[src/rtl/adc_sampler_pkg.sv]
// Shared definitions for the ADC sampler: register map, CTRL/STATUS bit
// positions, conversion FSM states and the byte-lane merge helper.
package adc_sampler_pkg;

   localparam logic [1:0] ADR_CTRL   = 2'd0;
   localparam logic [1:0] ADR_PERIOD = 2'd1;
   localparam logic [1:0] ADR_STATUS = 2'd2;
   localparam logic [1:0] ADR_DATA   = 2'd3;

   localparam int unsigned CTRL_EN      = 32'd0;
   localparam int unsigned CTRL_ONESHOT = 32'd1;
   localparam int unsigned CTRL_FLUSH   = 32'd2;
   localparam int unsigned CTRL_IRQ_EN  = 32'd3;

   localparam int unsigned STAT_EMPTY = 32'd5;
   localparam int unsigned STAT_FULL  = 32'd6;
   localparam int unsigned STAT_OVF   = 32'd7;
   localparam int unsigned STAT_MISS  = 32'd8;

   localparam int unsigned SAMPLE_W = 32'd8;

   typedef enum logic [1:0] {
      ST_IDLE  = 2'd0,
      ST_START = 2'd1,
      ST_WAIT  = 2'd2
   } state_e;

   // Replace only the byte lanes selected by sel; other lanes keep old_val.
   function automatic logic [31:0] byte_merge(input logic [31:0] old_val,
                                              input logic [31:0] new_val,
                                              input logic [3:0]  sel);
      logic [31:0] res;
      res = old_val;
      for (int b = 0; b < 4; b++) begin
         res[b*8 +: 8] = sel[b] ? new_val[b*8 +: 8] : old_val[b*8 +: 8];
      end
      return res;
   endfunction

endpackage

[src/rtl/adc_sample_fifo.sv]
// Synchronous sample FIFO with push/pop/flush; a full FIFO still accepts a
// push when a pop happens in the same cycle. Flush overrides everything.
module adc_sample_fifo
   import adc_sampler_pkg::*;
#(
   parameter int DEPTH = 8,
   parameter int W     = 8
) (
   input  logic         clk,
   input  logic         rst,
   input  logic         push,
   input  logic [W-1:0] push_data,
   input  logic         pop,
   input  logic         flush,
   output logic [W-1:0] head,
   output logic         full,
   output logic         empty,
   output logic [4:0]   count
);

   localparam int AW = (DEPTH > 1) ? $clog2(DEPTH) : 1;
   localparam int CW = AW + 1;

   logic [W-1:0]  mem_r [DEPTH];
   logic [AW-1:0] wr_ptr_r;
   logic [AW-1:0] rd_ptr_r;
   logic [CW-1:0] count_r;
   logic          do_push_s;
   logic          do_pop_s;
   logic          full_s;
   logic          empty_s;

   assign full_s  = (count_r == CW'(DEPTH));
   assign empty_s = (count_r == CW'(0));

   // Qualify requests against occupancy; flush suppresses both.
   always_comb begin
      do_push_s = 1'b0;
      do_pop_s  = 1'b0;
      if (flush) begin
         do_push_s = 1'b0;
         do_pop_s  = 1'b0;
      end else begin
         do_pop_s  = pop & ~empty_s;
         do_push_s = push & (~full_s | do_pop_s);
      end
   end

   // Pointer and occupancy update.
   always_ff @(posedge clk) begin
      if (rst || flush) begin
         wr_ptr_r <= AW'(0);
         rd_ptr_r <= AW'(0);
         count_r  <= CW'(0);
      end else begin
         if (do_push_s) begin
            wr_ptr_r <= wr_ptr_r + AW'(1);
         end
         if (do_pop_s) begin
            rd_ptr_r <= rd_ptr_r + AW'(1);
         end
         count_r <= count_r + CW'(do_push_s) - CW'(do_pop_s);
      end
   end

   // Sample storage; contents are don't-care until written.
   always_ff @(posedge clk) begin
      if (do_push_s) begin
         mem_r[wr_ptr_r] <= push_data;
      end
   end

   assign head  = mem_r[rd_ptr_r];
   assign full  = full_s;
   assign empty = empty_s;
   assign count = 5'(count_r);

endmodule

[src/rtl/adc_sampler.sv]
// Wishbone-controlled periodic SAR ADC sampler: period timer and one-shot
// triggers drive a START/WAIT conversion FSM whose results fill a FIFO.
module adc_sampler
   import adc_sampler_pkg::*;
#(
   parameter int FIFO_DEPTH = 8,
   parameter int PERIOD_W   = 16
) (
   input  logic        wb_clk_i,
   input  logic        wb_rst_i,
   input  logic        wbs_stb_i,
   input  logic        wbs_cyc_i,
   input  logic        wbs_we_i,
   input  logic [3:0]  wbs_sel_i,
   input  logic [31:0] wbs_dat_i,
   input  logic [31:0] wbs_adr_i,
   output logic        wbs_ack_o,
   output logic [31:0] wbs_dat_o,
   output logic        adc_start,
   input  logic        adc_done,
   input  logic [7:0]  adc_data,
   output logic        irq
);

   logic                ack_r;
   logic [31:0]         dat_r;
   logic                req_s;
   logic                wr_s;
   logic                rd_s;
   logic [1:0]          reg_sel_s;
   logic                ctrl_wr_s;
   logic                stat_wr_s;
   logic                period_wr_s;
   logic [31:0]         period_merge_s;
   logic                ctrl_en_r;
   logic                ctrl_irq_en_r;
   logic [PERIOD_W-1:0] period_r;
   logic [PERIOD_W-1:0] timer_r;
   logic                tick_s;
   logic                oneshot_s;
   logic                flush_s;
   logic                trigger_s;
   logic                ovf_r;
   logic                miss_r;
   logic                ovf_set_s;
   logic                miss_set_s;
   state_e              state_r;
   state_e              state_next_s;
   logic                adc_start_r;
   logic                done_prev_r;
   logic                done_rise_s;
   logic                push_s;
   logic                pop_s;
   logic [7:0]          fifo_head_s;
   logic                fifo_full_s;
   logic                fifo_empty_s;
   logic [4:0]          fifo_count_s;
   logic [31:0]         rd_data_s;
   logic                irq_r;
   logic                unused_s;

   // ack_r blocks a second access while the master still holds stb.
   assign req_s       = wbs_stb_i & wbs_cyc_i & ~ack_r;
   assign wr_s        = req_s & wbs_we_i;
   assign rd_s        = req_s & ~wbs_we_i;
   assign reg_sel_s   = wbs_adr_i[3:2];
   assign ctrl_wr_s   = wr_s & (reg_sel_s == ADR_CTRL) & wbs_sel_i[0];
   assign stat_wr_s   = wr_s & (reg_sel_s == ADR_STATUS);
   assign period_wr_s = wr_s & (reg_sel_s == ADR_PERIOD);
   assign oneshot_s   = ctrl_wr_s & wbs_dat_i[CTRL_ONESHOT];
   assign flush_s     = ctrl_wr_s & wbs_dat_i[CTRL_FLUSH];
   assign pop_s       = rd_s & (reg_sel_s == ADR_DATA) & ~fifo_empty_s;

   assign period_merge_s = byte_merge(32'(period_r), wbs_dat_i, wbs_sel_i);
   assign unused_s = ^{wbs_adr_i[31:4], wbs_adr_i[1:0], wbs_dat_i, period_merge_s};

   assign tick_s      = ctrl_en_r & (timer_r == PERIOD_W'(0));
   assign trigger_s   = tick_s | oneshot_s;
   assign done_rise_s = adc_done & ~done_prev_r;
   assign ovf_set_s   = push_s & fifo_full_s & ~pop_s & ~flush_s;

   // Register read mux; DATA reports valid only when a sample is present.
   always_comb begin
      rd_data_s = 32'h0000_0000;
      case (reg_sel_s)
         ADR_CTRL:   rd_data_s = {28'h000_0000, ctrl_irq_en_r, 2'b00, ctrl_en_r};
         ADR_PERIOD: rd_data_s = 32'(period_r);
         ADR_STATUS: rd_data_s = {23'h00_0000, miss_r, ovf_r, fifo_full_s,
                                  fifo_empty_s, fifo_count_s};
         ADR_DATA:   rd_data_s = fifo_empty_s ? 32'h0000_0000
                                              : {1'b1, 23'h00_0000, fifo_head_s};
         default:    rd_data_s = 32'h0000_0000;
      endcase
   end

   // Bus response, control/status registers and interrupt.
   always_ff @(posedge wb_clk_i) begin
      if (wb_rst_i) begin
         ack_r         <= 1'b0;
         dat_r         <= 32'h0000_0000;
         ctrl_en_r     <= 1'b0;
         ctrl_irq_en_r <= 1'b0;
         period_r      <= PERIOD_W'(0);
         ovf_r         <= 1'b0;
         miss_r        <= 1'b0;
         irq_r         <= 1'b0;
      end else begin
         ack_r <= req_s;
         dat_r <= rd_s ? rd_data_s : 32'h0000_0000;
         if (ctrl_wr_s) begin
            ctrl_en_r     <= wbs_dat_i[CTRL_EN];
            ctrl_irq_en_r <= wbs_dat_i[CTRL_IRQ_EN];
         end
         if (period_wr_s) begin
            period_r <= period_merge_s[PERIOD_W-1:0];
         end
         if (ovf_set_s) begin
            ovf_r <= 1'b1;
         end else if (stat_wr_s && wbs_sel_i[0] && wbs_dat_i[STAT_OVF]) begin
            ovf_r <= 1'b0;
         end
         if (miss_set_s) begin
            miss_r <= 1'b1;
         end else if (stat_wr_s && wbs_sel_i[1] && wbs_dat_i[STAT_MISS]) begin
            miss_r <= 1'b0;
         end
         irq_r <= ctrl_irq_en_r & ~fifo_empty_s;
      end
   end

   // Period down-counter; disabled timer tracks PERIOD so enable starts a full interval.
   always_ff @(posedge wb_clk_i) begin
      if (wb_rst_i) begin
         timer_r <= PERIOD_W'(0);
      end else if (!ctrl_en_r || timer_r == PERIOD_W'(0)) begin
         timer_r <= period_r;
      end else begin
         timer_r <= timer_r - PERIOD_W'(1);
      end
   end

   // Conversion FSM next state, capture push and missed-trigger detection.
   always_comb begin
      state_next_s = state_r;
      push_s       = 1'b0;
      miss_set_s   = 1'b0;
      case (state_r)
         ST_IDLE: begin
            if (trigger_s) begin
               state_next_s = ST_START;
            end else begin
               state_next_s = ST_IDLE;
            end
         end
         ST_START: begin
            state_next_s = ST_WAIT;
            miss_set_s   = trigger_s;
         end
         ST_WAIT: begin
            miss_set_s = trigger_s;
            if (done_rise_s) begin
               state_next_s = ST_IDLE;
               push_s       = 1'b1;
            end else begin
               state_next_s = ST_WAIT;
            end
         end
         default: begin
            state_next_s = ST_IDLE;
         end
      endcase
   end

   // FSM state, registered start strobe and adc_done history.
   always_ff @(posedge wb_clk_i) begin
      if (wb_rst_i) begin
         state_r     <= ST_IDLE;
         adc_start_r <= 1'b0;
         done_prev_r <= 1'b0;
      end else begin
         state_r     <= state_next_s;
         adc_start_r <= (state_next_s == ST_START);
         done_prev_r <= adc_done;
      end
   end

   adc_sample_fifo #(
      .DEPTH (FIFO_DEPTH),
      .W     (SAMPLE_W)
   ) u_fifo (
      .clk       (wb_clk_i),
      .rst       (wb_rst_i),
      .push      (push_s),
      .push_data (adc_data),
      .pop       (pop_s),
      .flush     (flush_s),
      .head      (fifo_head_s),
      .full      (fifo_full_s),
      .empty     (fifo_empty_s),
      .count     (fifo_count_s)
   );

   assign wbs_ack_o = ack_r;
   assign wbs_dat_o = dat_r;
   assign adc_start = adc_start_r;
   assign irq       = irq_r;

endmodule

[config.mk]
export PLATFORM = ihp-sg13g2
export DESIGN_NAME = adc_sampler
export DESIGN_NICKNAME = d
export VERILOG_FILES = /design/src/rtl/adc_sampler_pkg.sv /design/src/rtl/adc_sample_fifo.sv /design/src/rtl/adc_sampler.sv
export SDC_FILE = /design/constraint.sdc
export NUM_CORES = 1
export LEC_CHECK = 0
export BUFFER_PORTS_ARGS = -buffer_cell sg13g2_buf_2
export CORE_ASPECT_RATIO = 0.7
export CORE_UTILIZATION = 51
export CTS_CLUSTER_SIZE = 4
export DETAILED_ROUTE_END_ITERATION = 10
export HOLD_SLACK_MARGIN = 0.06
export PLACE_DENSITY_LB_ADDON = 0.2
export RECOVER_POWER = 25
export SYNTH_ARGS = -nofsm -noshare
export SYNTH_HDL_FRONTEND = slang
export SYNTH_SLANG_ARGS = --single-unit
[constraint.sdc]
create_clock -name wb_clk_i -period 1.49 [get_ports wb_clk_i]
set_input_delay 0.298 -clock wb_clk_i [delete_from_list [all_inputs] [get_ports wb_clk_i]]
set_output_delay 0.298 -clock wb_clk_i [all_outputs]
set_load 0.1 [all_outputs]
Word level (Yosys, flattened, before mapping) --
Memories as Yosys holds them, arrays and structs flattened. A register that Yosys moved wholly into a read port is not among the register bits. Index checks and enable logic that the tools add are counted.
Word-level totals: memory bits (writable) 64, output and inout port bits 35, ROM bits 0, word-level logic and storage cells 95, latch bits 0, memories 1, bits in registers 84, bits of input ports 82
Cells by class: bitwise logic cells 30, $add $sub $neg 5, reductions and logical operators 17, equality and inequality tests 7, magnitude comparators 0, $mul 0, shift operators 0, multiplexer cells 19, div/mod/pow operators 0
Memories:
- u_fifo.mem_r | words 8, bits a word 8, read ports 1, clocked after memory_dff 1, wr ports 1, RTL line adc_sample_fifo.sv:24 | logic [W-1:0] mem_r [DEPTH];
Operators by type and width (number):
- case mux 32 bit (4 select lines) | 1
- two-way mux 32 bit | 1
- bitwise AND 1 bit | 20
- logical NOT 16 bit | 1
- two-way mux 16 bit | 1
- subtractor 16 x 1 -> 16 bit, second input constant | 1
- two-way mux 1 bit | 12
- NOT 1 bit | 8
- adder 3 x 1 -> 3 bit, second input constant | 2
- equality test 2 x 1 -> 1 bit, second input constant | 3
- equality test 2 bit, second input constant | 3
- two-way mux 3 bit | 2
- case mux 2 bit (3 select lines) | 1
- adder 4 x 1 -> 4 bit | 1
- equality test 4 bit, second input constant | 1
- logical AND 1 bit | 4
- logical NOT 2 bit | 2
- logical NOT 4 bit | 1
- AND reduction 2 bit | 2
- nonzero test 2 bit | 2
- OR reduction 2 bit | 2
- subtractor 4 x 1 -> 4 bit | 1
- logical OR 1 bit | 2
- two-way mux 2 bit | 1
- 2 further kinds | 3

Logic depth before layout (Yosys ltp) --
Gate-level depths: netlist of the first run.
depth in word-level cells 11, mapped depth 10, depth with buffers taken out 5

By module --
A second synthesis of the first run with hierarchy kept.
Unflattened totals: cells, all modules 567, area total of the unflattened synthesis 11802.1 µm²
Modules (own cells, without submodules):
- adc_sample_fifo | sequential area each 3772.1 µm², instances 1, area an instance 6651.6 µm², cells each 257
- adc_sampler | sequential area each 2841.4 µm², instances 1, area an instance 5150.6 µm², cells each 310

Least setup slack after synthesis of the first run --
No wires, ideal clock.
path type reg-to-reg, from reg ack_r, in the netlist wbs_ack_o, to mem u_fifo.mem_r[5][0], required time 1.372 ns, setup time 0.118 ns, stages on the path, launching flop included 11, setup slack -0.233 ns, arrival time 1.605 ns, path buffers 5, cells stage by stage dfrbpq_1 > nand3b_1 > buf_4 > or4_1 > buf_2 > a221oi_1 > buf_2 > buf_8 > nand3_1 > buf_8 > mux2_1
Between the ends: longest elaborated chain between the ends 11
Ends and longest elaborated chain:
- start: declaration | RTL line adc_sampler.sv:25 | logic ack_r;
- start signal: assignment | RTL line adc_sampler.sv:108 | ack_r <= req_s;
- NOT 1 bit * | RTL line adc_sampler.sv:63 | assign req_s = wbs_stb_i & wbs_cyc_i & ~ack_r;
- bitwise AND 1 bit * | RTL line adc_sampler.sv:63
- bitwise AND 1 bit | RTL line adc_sampler.sv:65 | assign rd_s = req_s & ~wbs_we_i;
- bitwise AND 1 bit (2 in series) | RTL line adc_sampler.sv:72 | assign pop_s = rd_s & (reg_sel_s == ADR_DATA) & ~fifo_empty_s;
- bitwise AND 1 bit | RTL line adc_sample_fifo.sv:44 | do_pop_s = pop & ~empty_s;
- OR 1 bit | RTL line adc_sample_fifo.sv:45 | do_push_s = push & (~full_s | do_pop_s);
- bitwise AND 1 bit | RTL line adc_sample_fifo.sv:45
- two-way mux 1 bit * | RTL line adc_sample_fifo.sv:40 | if (flush) begin
- two-way mux 1 bit * | RTL line adc_sample_fifo.sv:68 | if (do_push_s) begin
- two-way mux 1 bit (implied by the code) * | RTL line adc_sample_fifo.sv:69 | mem_r[wr_ptr_r] <= push_data;
- end: declaration | RTL line adc_sample_fifo.sv:24
Every way passes the cells marked *; elsewhere a longest branch is shown, timed or not.

Worst setup path after layout of the first run --
from reg ack_r, in the netlist wbs_ack_o, to mem u_fifo.mem_r[7][7]
The elaborated chain is that of the path after synthesis.

==> results of run 1 <==
[sequential cells by signal, summed over array words and instances, names as in the netlist, named ones only]
register	cells
ctrl_en_r	1
ctrl_irq_en_r	1
done_prev_r	1
irq	1
miss_r	1
ovf_r	1
period_r	16
state_r	2
timer_r	16
u_fifo.count_r	4
u_fifo.mem_r	64
u_fifo.rd_ptr_r	3
u_fifo.wr_ptr_r	3
wbs_ack_o	1
wbs_dat_o	17
[worst max-delay path, delay by kind of cell, from the launching register on]
family	cells	cell delay, ns
multiplexers	1	0.14
AND/OR/NAND/NOR	3	0.48
flip-flops	1	0.18
buffers and inverters	3	0.39
AO/OA/AOI/OAI	1	0.16
[where the power goes]
part           total, uW  switching (uW)  internal [uW]
clock network       4520            1320           3200
logic                302             217           84.3
registers           4950            7.71           4940
[layout make-up]
cell class | instances | area [um2] | share of cell area
clock buffer | 50 | 1510 | 0.100
timing repair buffer | 133 | 1240 | 0.0822
sequential | 135 | 6620 | 0.439
tie | 150 | 1090 | 0.0722
clock inverter | 7 | 38.1 | 0.00253
multi-input combinational | 355 | 4500 | 0.298
inverter | 16 | 87.1 | 0.00577
[cells in the mapped netlist, types with 3 or more instances]
cell / instances / share of area
dfrbpq_1: 135 / 0.56
mux2_1: 75 / 0.12
nand2_1: 51 / 0.031
buf_1: 46 / 0.028
a21oi_1: 41 / 0.031
nor2_1: 25 / 0.015
nor3_1: 17 / 0.013
inv_1: 16 / 0.0074
mux4_1: 16 / 0.052
and2_1: 15 / 0.012
nand3_1: 14 / 0.011
o21ai_1: 13 / 0.010
nor2b_1: 12 / 0.0092
a22oi_1: 10 / 0.0092
nand4_1: 10 / 0.0092
xnor2_1: 9 / 0.011
nor4_1: 8 / 0.0074
a221oi_1: 7 / 0.0086
buf_2: 6 / 0.0046
buf_4: 6 / 0.0074
buf_8: 6 / 0.012
xor2_1: 6 / 0.0074
nand2b_1: 5 / 0.0038
and3_1: 3 / 0.0032
nor4_2: 3 / 0.0055
or2_1: 3 / 0.0023
or3_1: 3 / 0.0032
or4_1: 3 / 0.0037
[through the flow]
stage / cell area, um2 / total power, uW / utilization / setup TNS, ns / hold WS, ns
after floorplan: 12900 / 5200 / - / -3.26 / 0.248
after global placement: 13400 / 5260 / 0.591 / -4.04 / 0.256
after detailed placement: 13400 / 5260 / 0.591 / -5.04 / 0.260
after CTS: 14900 / 9780 / 0.660 / 0 / 0.0839
after global routing: 15100 / 10000 / 0.666 / -3.78 / 0.0616
final: 15100 / 9760 / 0.666 / 0 / 0.101
[logic make-up (layout without fill, tap and decap cells)]
kind of cell              after synthesis  after routing  synth area share
AOI/OAI and AO/OA                      73             73            0.0613
DFF                                   135            135             0.559
muxes                                  91             91             0.167
and+or+nand+nor                       176            176             0.134
xor gates and xnor gates               15             15            0.0184
buffers and inverters                  80            206            0.0595
other                                   2            150           0.00123
[how the worst max path moves through the flow]
stage / endpoint / slack (ns) / cells after the start
after floorplan: u_fifo.mem_r[5][0] / -0.08 / 10
after global placement: u_fifo.mem_r[7][5] / -0.13 / 9
after detailed placement: u_fifo.mem_r[3][3] / -0.15 / 9
after CTS: u_fifo.mem_r[3][7] / 0.02 / 8
after global routing: u_fifo.mem_r[0][7] / -0.10 / 8
final: u_fifo.mem_r[7][7] / 0.02 / 8
[metal layers]
layer   share of wire  GRT usage  vias to the layer above
Metal1              -          -                     2512
Metal2           0.50      0.204                     2236
Metal3           0.47      0.147                      124
Metal4          0.025          0                        4
Metal5        0.00049          0                        -
[placed cells by master (no fill, tap or decap), types with 9 or more instances in the layout]
cell / Yosys / final
dfrbpq_1: 135 / 133
nor2b_1: 12 / 12
nand4_1: 10 / 10
nand3_1: 14 / 14
and2_1: 15 / 15
buf_1: 46 / 68
nor3_1: 17 / 17
inv_1: 16 / 23
mux2_1: 75 / 75
nor2_1: 25 / 25
buf_16: 0 / 16
nand2_1: 51 / 51
mux4_1: 16 / 16
buf_2: 6 / 48
buf_8: 6 / 38
tielo: 1 / 15
tiehi: 1 / 135
xnor2_1: 9 / 9
o21ai_1: 13 / 13
a22oi_1: 10 / 10
a21oi_1: 41 / 41
[repair_timing]
item	in CTS	in global routing
endpoints found under the hold margin	0	6
setup buffers	2	5
gates resized for setup	1	9
pin swaps	0	2
hold buffers	0	6
cloned	0	0
setup endpoints to repair	6	69
==> results.toml, run 1 <==
[run_status]
outcome = "finished, violations left"
violations = "max-fanout violations"

[power]
power_density_mw_per_mm2 = 647
power.leakage_uw = 0.581
peakVddDrop_uv = 8950

[die]
core-area_mm2 = 0.0226
die_w_um = 217
start_util = 0.523
row_count = 33
taps = 0
die-area_mm2 = 0.0353
io_pins = 117
die_h_um = 162

[placed_design]
gp_congestion = 0.501
numPlacedInstances = 778
preCtsSetupSlack_ns = -0.151
dp_hpwl_um = 16800
io_buffers = 53

[logic_synthesis]
synthCells = 572
synth_cell_types = 33
ys_seq_area_frac = 0.559
synth_seq_cells = 135
avgSynthCellArea_um2 = 20.7
synth_ff_type = "dfrbpq_1"
synth_area_mm2 = 0.0118
yosysWarnings = 1

[global_route]
grt_pass1_wl_um = 34600
grt_pass1_vias = 5085
grt-ovfl-total = 0
grt_usage = 0.0861
grt_max_degree = 17
antenna_found_initial = 0

[drt]
final_antenna_net_count = 0
vias = 4876
avgRoutedWirePerCell_um = 26.4
wirelength_um = 22300
wl_metal3_um = 10500
via_per_inst = 5.76
drt-metal2-wl_um = 11200
drt_iter0_drc = 274
first_pass_iters = 5
drc = 0
wl_metal4_um = 557

[setup_path]
path_max_fanout = 6
required_ns = 1.73
worst_setup_path_start_kind = "flip-flop"
cp_cell_sequence = "nand3b_1, or4_1, a221oi_1, buf_2, buf_8, nand3_1, buf_4, mux2_1"
regToRegStartpoint = "wbs_ack_o"
r2r_cells = 8
critPathMaxStageDelay_ns = 0.20
slowest_stage = "or4_1"
reg2reg_slack_ns = 0.02
cp_data_arrival_time_ns = 1.71
crit_start = "wbs_ack_o"
path_class = "flip-flop to flip-flop"
r2r-end = "u_fifo.mem_r[7][7]"
critPathCaptureType = "flip-flop"

[clock_tree]
cts_buffers = 49
cts_root_buf = "buf_8"
htreeDepth = 5
cts_tree = "done"
cts.sinks = 135
clk_pin_slew_ns = 0.02
cts_buffer_depth = 3
clock_latency_ns = 0.38

[sta]
hold_viol = 0
slew-limit-headroom = 0.829
max_freq_mhz = 681
finalSetupViolations = 0
fin_crit_sh = 0.985
finClkSkew_ns = 0.0216
worst_slew_pin_slew_ns = 0.430
drv_fanout = 1
period_needed_ns = 1.47
rsz0062_at_grt = "true"
layout_setup_ws_ns = 0.0219
report.final.slew_viol_count = 0

[hold_path]
hold_path_class = "input pin to flip-flop"
min_from = "wbs_dat_i[13]"
hold_end = "period_r[13]"
hold_depth = 3

[finish]
drive_above_1_share = 0.135
n_fill_cell = 1019
syn_to_final_growth_pct = 27.5
antennaDiodeCount = 0
fin_nets = 922
final_cells = 846

[flow_run]
max_cap_violations = 0
Power figures use the tool's default switching activity.
==> run 2: changes to the inputs <==
CORE_UTILIZATION = 61   (was 51)
clock period = 1.9 ns   (was 1.49 ns; I/O delays follow)
==> run 2 against run 1 <==
The run still ends with max-fanout violations unresolved. Global-route usage grew 1.3 points. Fmax shrank 13%. Clock power shrank 21%. First-iteration DRC count grew 39%. Register-to-register slack gained 0.19 ns. Combinational power shrank 27%. Power shrank 22%. Highest routed layer is now Metal4.
==> results.toml, run 2 (synthesized netlist as in run 1, its figures left out) <==
[run_status]
outcome = "finished, violations left"
violations = "max-fanout violations"

[finish]
final_cell_mix = "135 x dfrbpq_1, 135 x tiehi, 75 x mux2_1, 61 x buf_1, 51 x nand2_1"
largest_register_ffs = 64
drive_above_1_share = 0.111
antennaDiodeCount = 0
top_register = "u_fifo.mem_r"
syn_to_final_growth_pct = 23.5
final_cells = 812
post-route-util = 0.776
n_fill_cell = 724
fin_nets = 889

[sta]
slew-limit-headroom = 0.816
rsz0062_at_grt = "false"
finClkSkew_ns = 0.00836
report.final.slew_viol_count = 0
hold_viol = 0
final.setup.tns_ns = 0
drv_fanout = 1
max_freq_mhz = 592
worst_slew_pin_slew_ns = 0.460
fin_crit_sh = 0.889
finalSetupViolations = 0
period_needed_ns = 1.69

[die]
start_util = 0.628
taps = 0
core-area_mm2 = 0.0188
die-area_mm2 = 0.0305
die_w_um = 201
row_count = 30
die_h_um = 152
io_pins = 117

[global_route]
antenna_found_initial = 0
grt_usage = 0.0993
grt-ovfl-total = 0
grt_pass1_wl_um = 35000
grt_max_degree = 17
grt_pass1_vias = 5043

[power]
power_density_mw_per_mm2 = 523
peakVddDrop_uv = 31000
power.leakage_uw = 0.367

[setup_path]
reg2reg_slack_ns = 0.21
slowest_stage = "or4_1"
path_class = "flip-flop to flip-flop"
worst_setup_path_start_kind = "flip-flop"
cp_data_arrival_time_ns = 1.93
critPathCaptureType = "flip-flop"
critPathMaxStageDelay_ns = 0.24
crit_top_cell = "buf_1"
path_max_fanout = 8
required_ns = 2.14
cp_cell_sequence = "nand3b_1, or4_1, a221oi_1, buf_1, buf_1, nand3_1, buf_2, mux2_1"

[clock_tree]
clk_pin_slew_ns = 0.03
cts.sinks = 135
clock_latency_ns = 0.37
cts_root_buf = "buf_8"
cts_setup_buffers = 0
cts.repair.resized = 0
htreeDepth = 5
cts_tree = "done"
cts_buffers = 49
cts_buffer_depth = 3
ctsHoldBuffers = 0

[flow_run]
max_cap_violations = 0

[drt]
wl_metal3_um = 9910
vias = 4720
via_per_inst = 5.81
first_pass_iters = 5
drc = 0
drt-metal2-wl_um = 11300
drt_iter0_drc = 381
avgRoutedWirePerCell_um = 27.0
wirelength_um = 21900
final_antenna_net_count = 0
wl_metal4_um = 647

[placed_design]
io_buffers = 53
dp_hpwl_um = 16200
numPlacedInstances = 756
gp_congestion = 0.502

[hold_path]
hold_path_class = "input pin to flip-flop"
run 2: changes by cell type in the layout (fill, tap and decap cells not counted), moves of 5 or more:
cell           before  now
buf_8              38   33
dlygate4sd3_1       6    0
buf_1              68   61
buf_4               7    0
buf_2              48   39
run 2: area by class of cell:
class                           count  area, um2  area share
Clock buffer                       49       1500       0.103
Clock inverter                      7       38.1     0.00261
Inverter                           16       87.1     0.00596
Multi-Input combinational cell    355       4490       0.307
Sequential cell                   135       6610       0.452
Tie cell                          150       1090      0.0745
Timing Repair Buffer              100        797      0.0545
run 2: per-layer routing:
metal   part of all wire  global-route usage
Metal5                 0                   0
Metal4             0.030            0.000426
Metal3              0.45               0.161
Metal2              0.52               0.242
run 2: path summary, 6_finish.rpt:
kind	from	end	cells past startpoint
setup / recovery	wbs_ack_o	u_fifo.mem_r[4][7]	8
hold / removal	adc_done	done_prev_r	2
setup reg to reg	wbs_ack_o	u_fifo.mem_r[4][7]	8
hold reg to reg	state_r[1]	state_r[0]	1
run 2: power by group:
group | total, uW | internal, uW | switching (uW)
clock network | 3550 | 2500 | 1050
logic | 221 | 54.1 | 167
registers | 3880 | 3870 | 6.17
run 2: per-stage QoR:
step / cell area [um2] / power (uW) / hold WS (ns) / worst slack [ns]
2_1_floorplan: 12900 / 4080 / 0.248 / 0.177
3_3_place_gp: 13100 / 4110 / 0.254 / 0.0788
3_5_place_dp: 13100 / 4120 / 0.271 / 0.00990
4_1_cts: 14700 / 7650 / 0.151 / 0.205
5_1_grt: 14600 / 7830 / 0.149 / 0.0662
6_report: 14600 / 7650 / 0.174 / 0.210
run 2: worst max-delay path, delay by kind of cell (launching register included):
| kind | cells | cell delay [ns] |
|---|---|---|
| mux | 1 | 0.18 |
| flops | 1 | 0.19 |
| simple gates | 3 | 0.50 |
| compound gates | 1 | 0.15 |
| buf+inv | 3 | 0.55 |
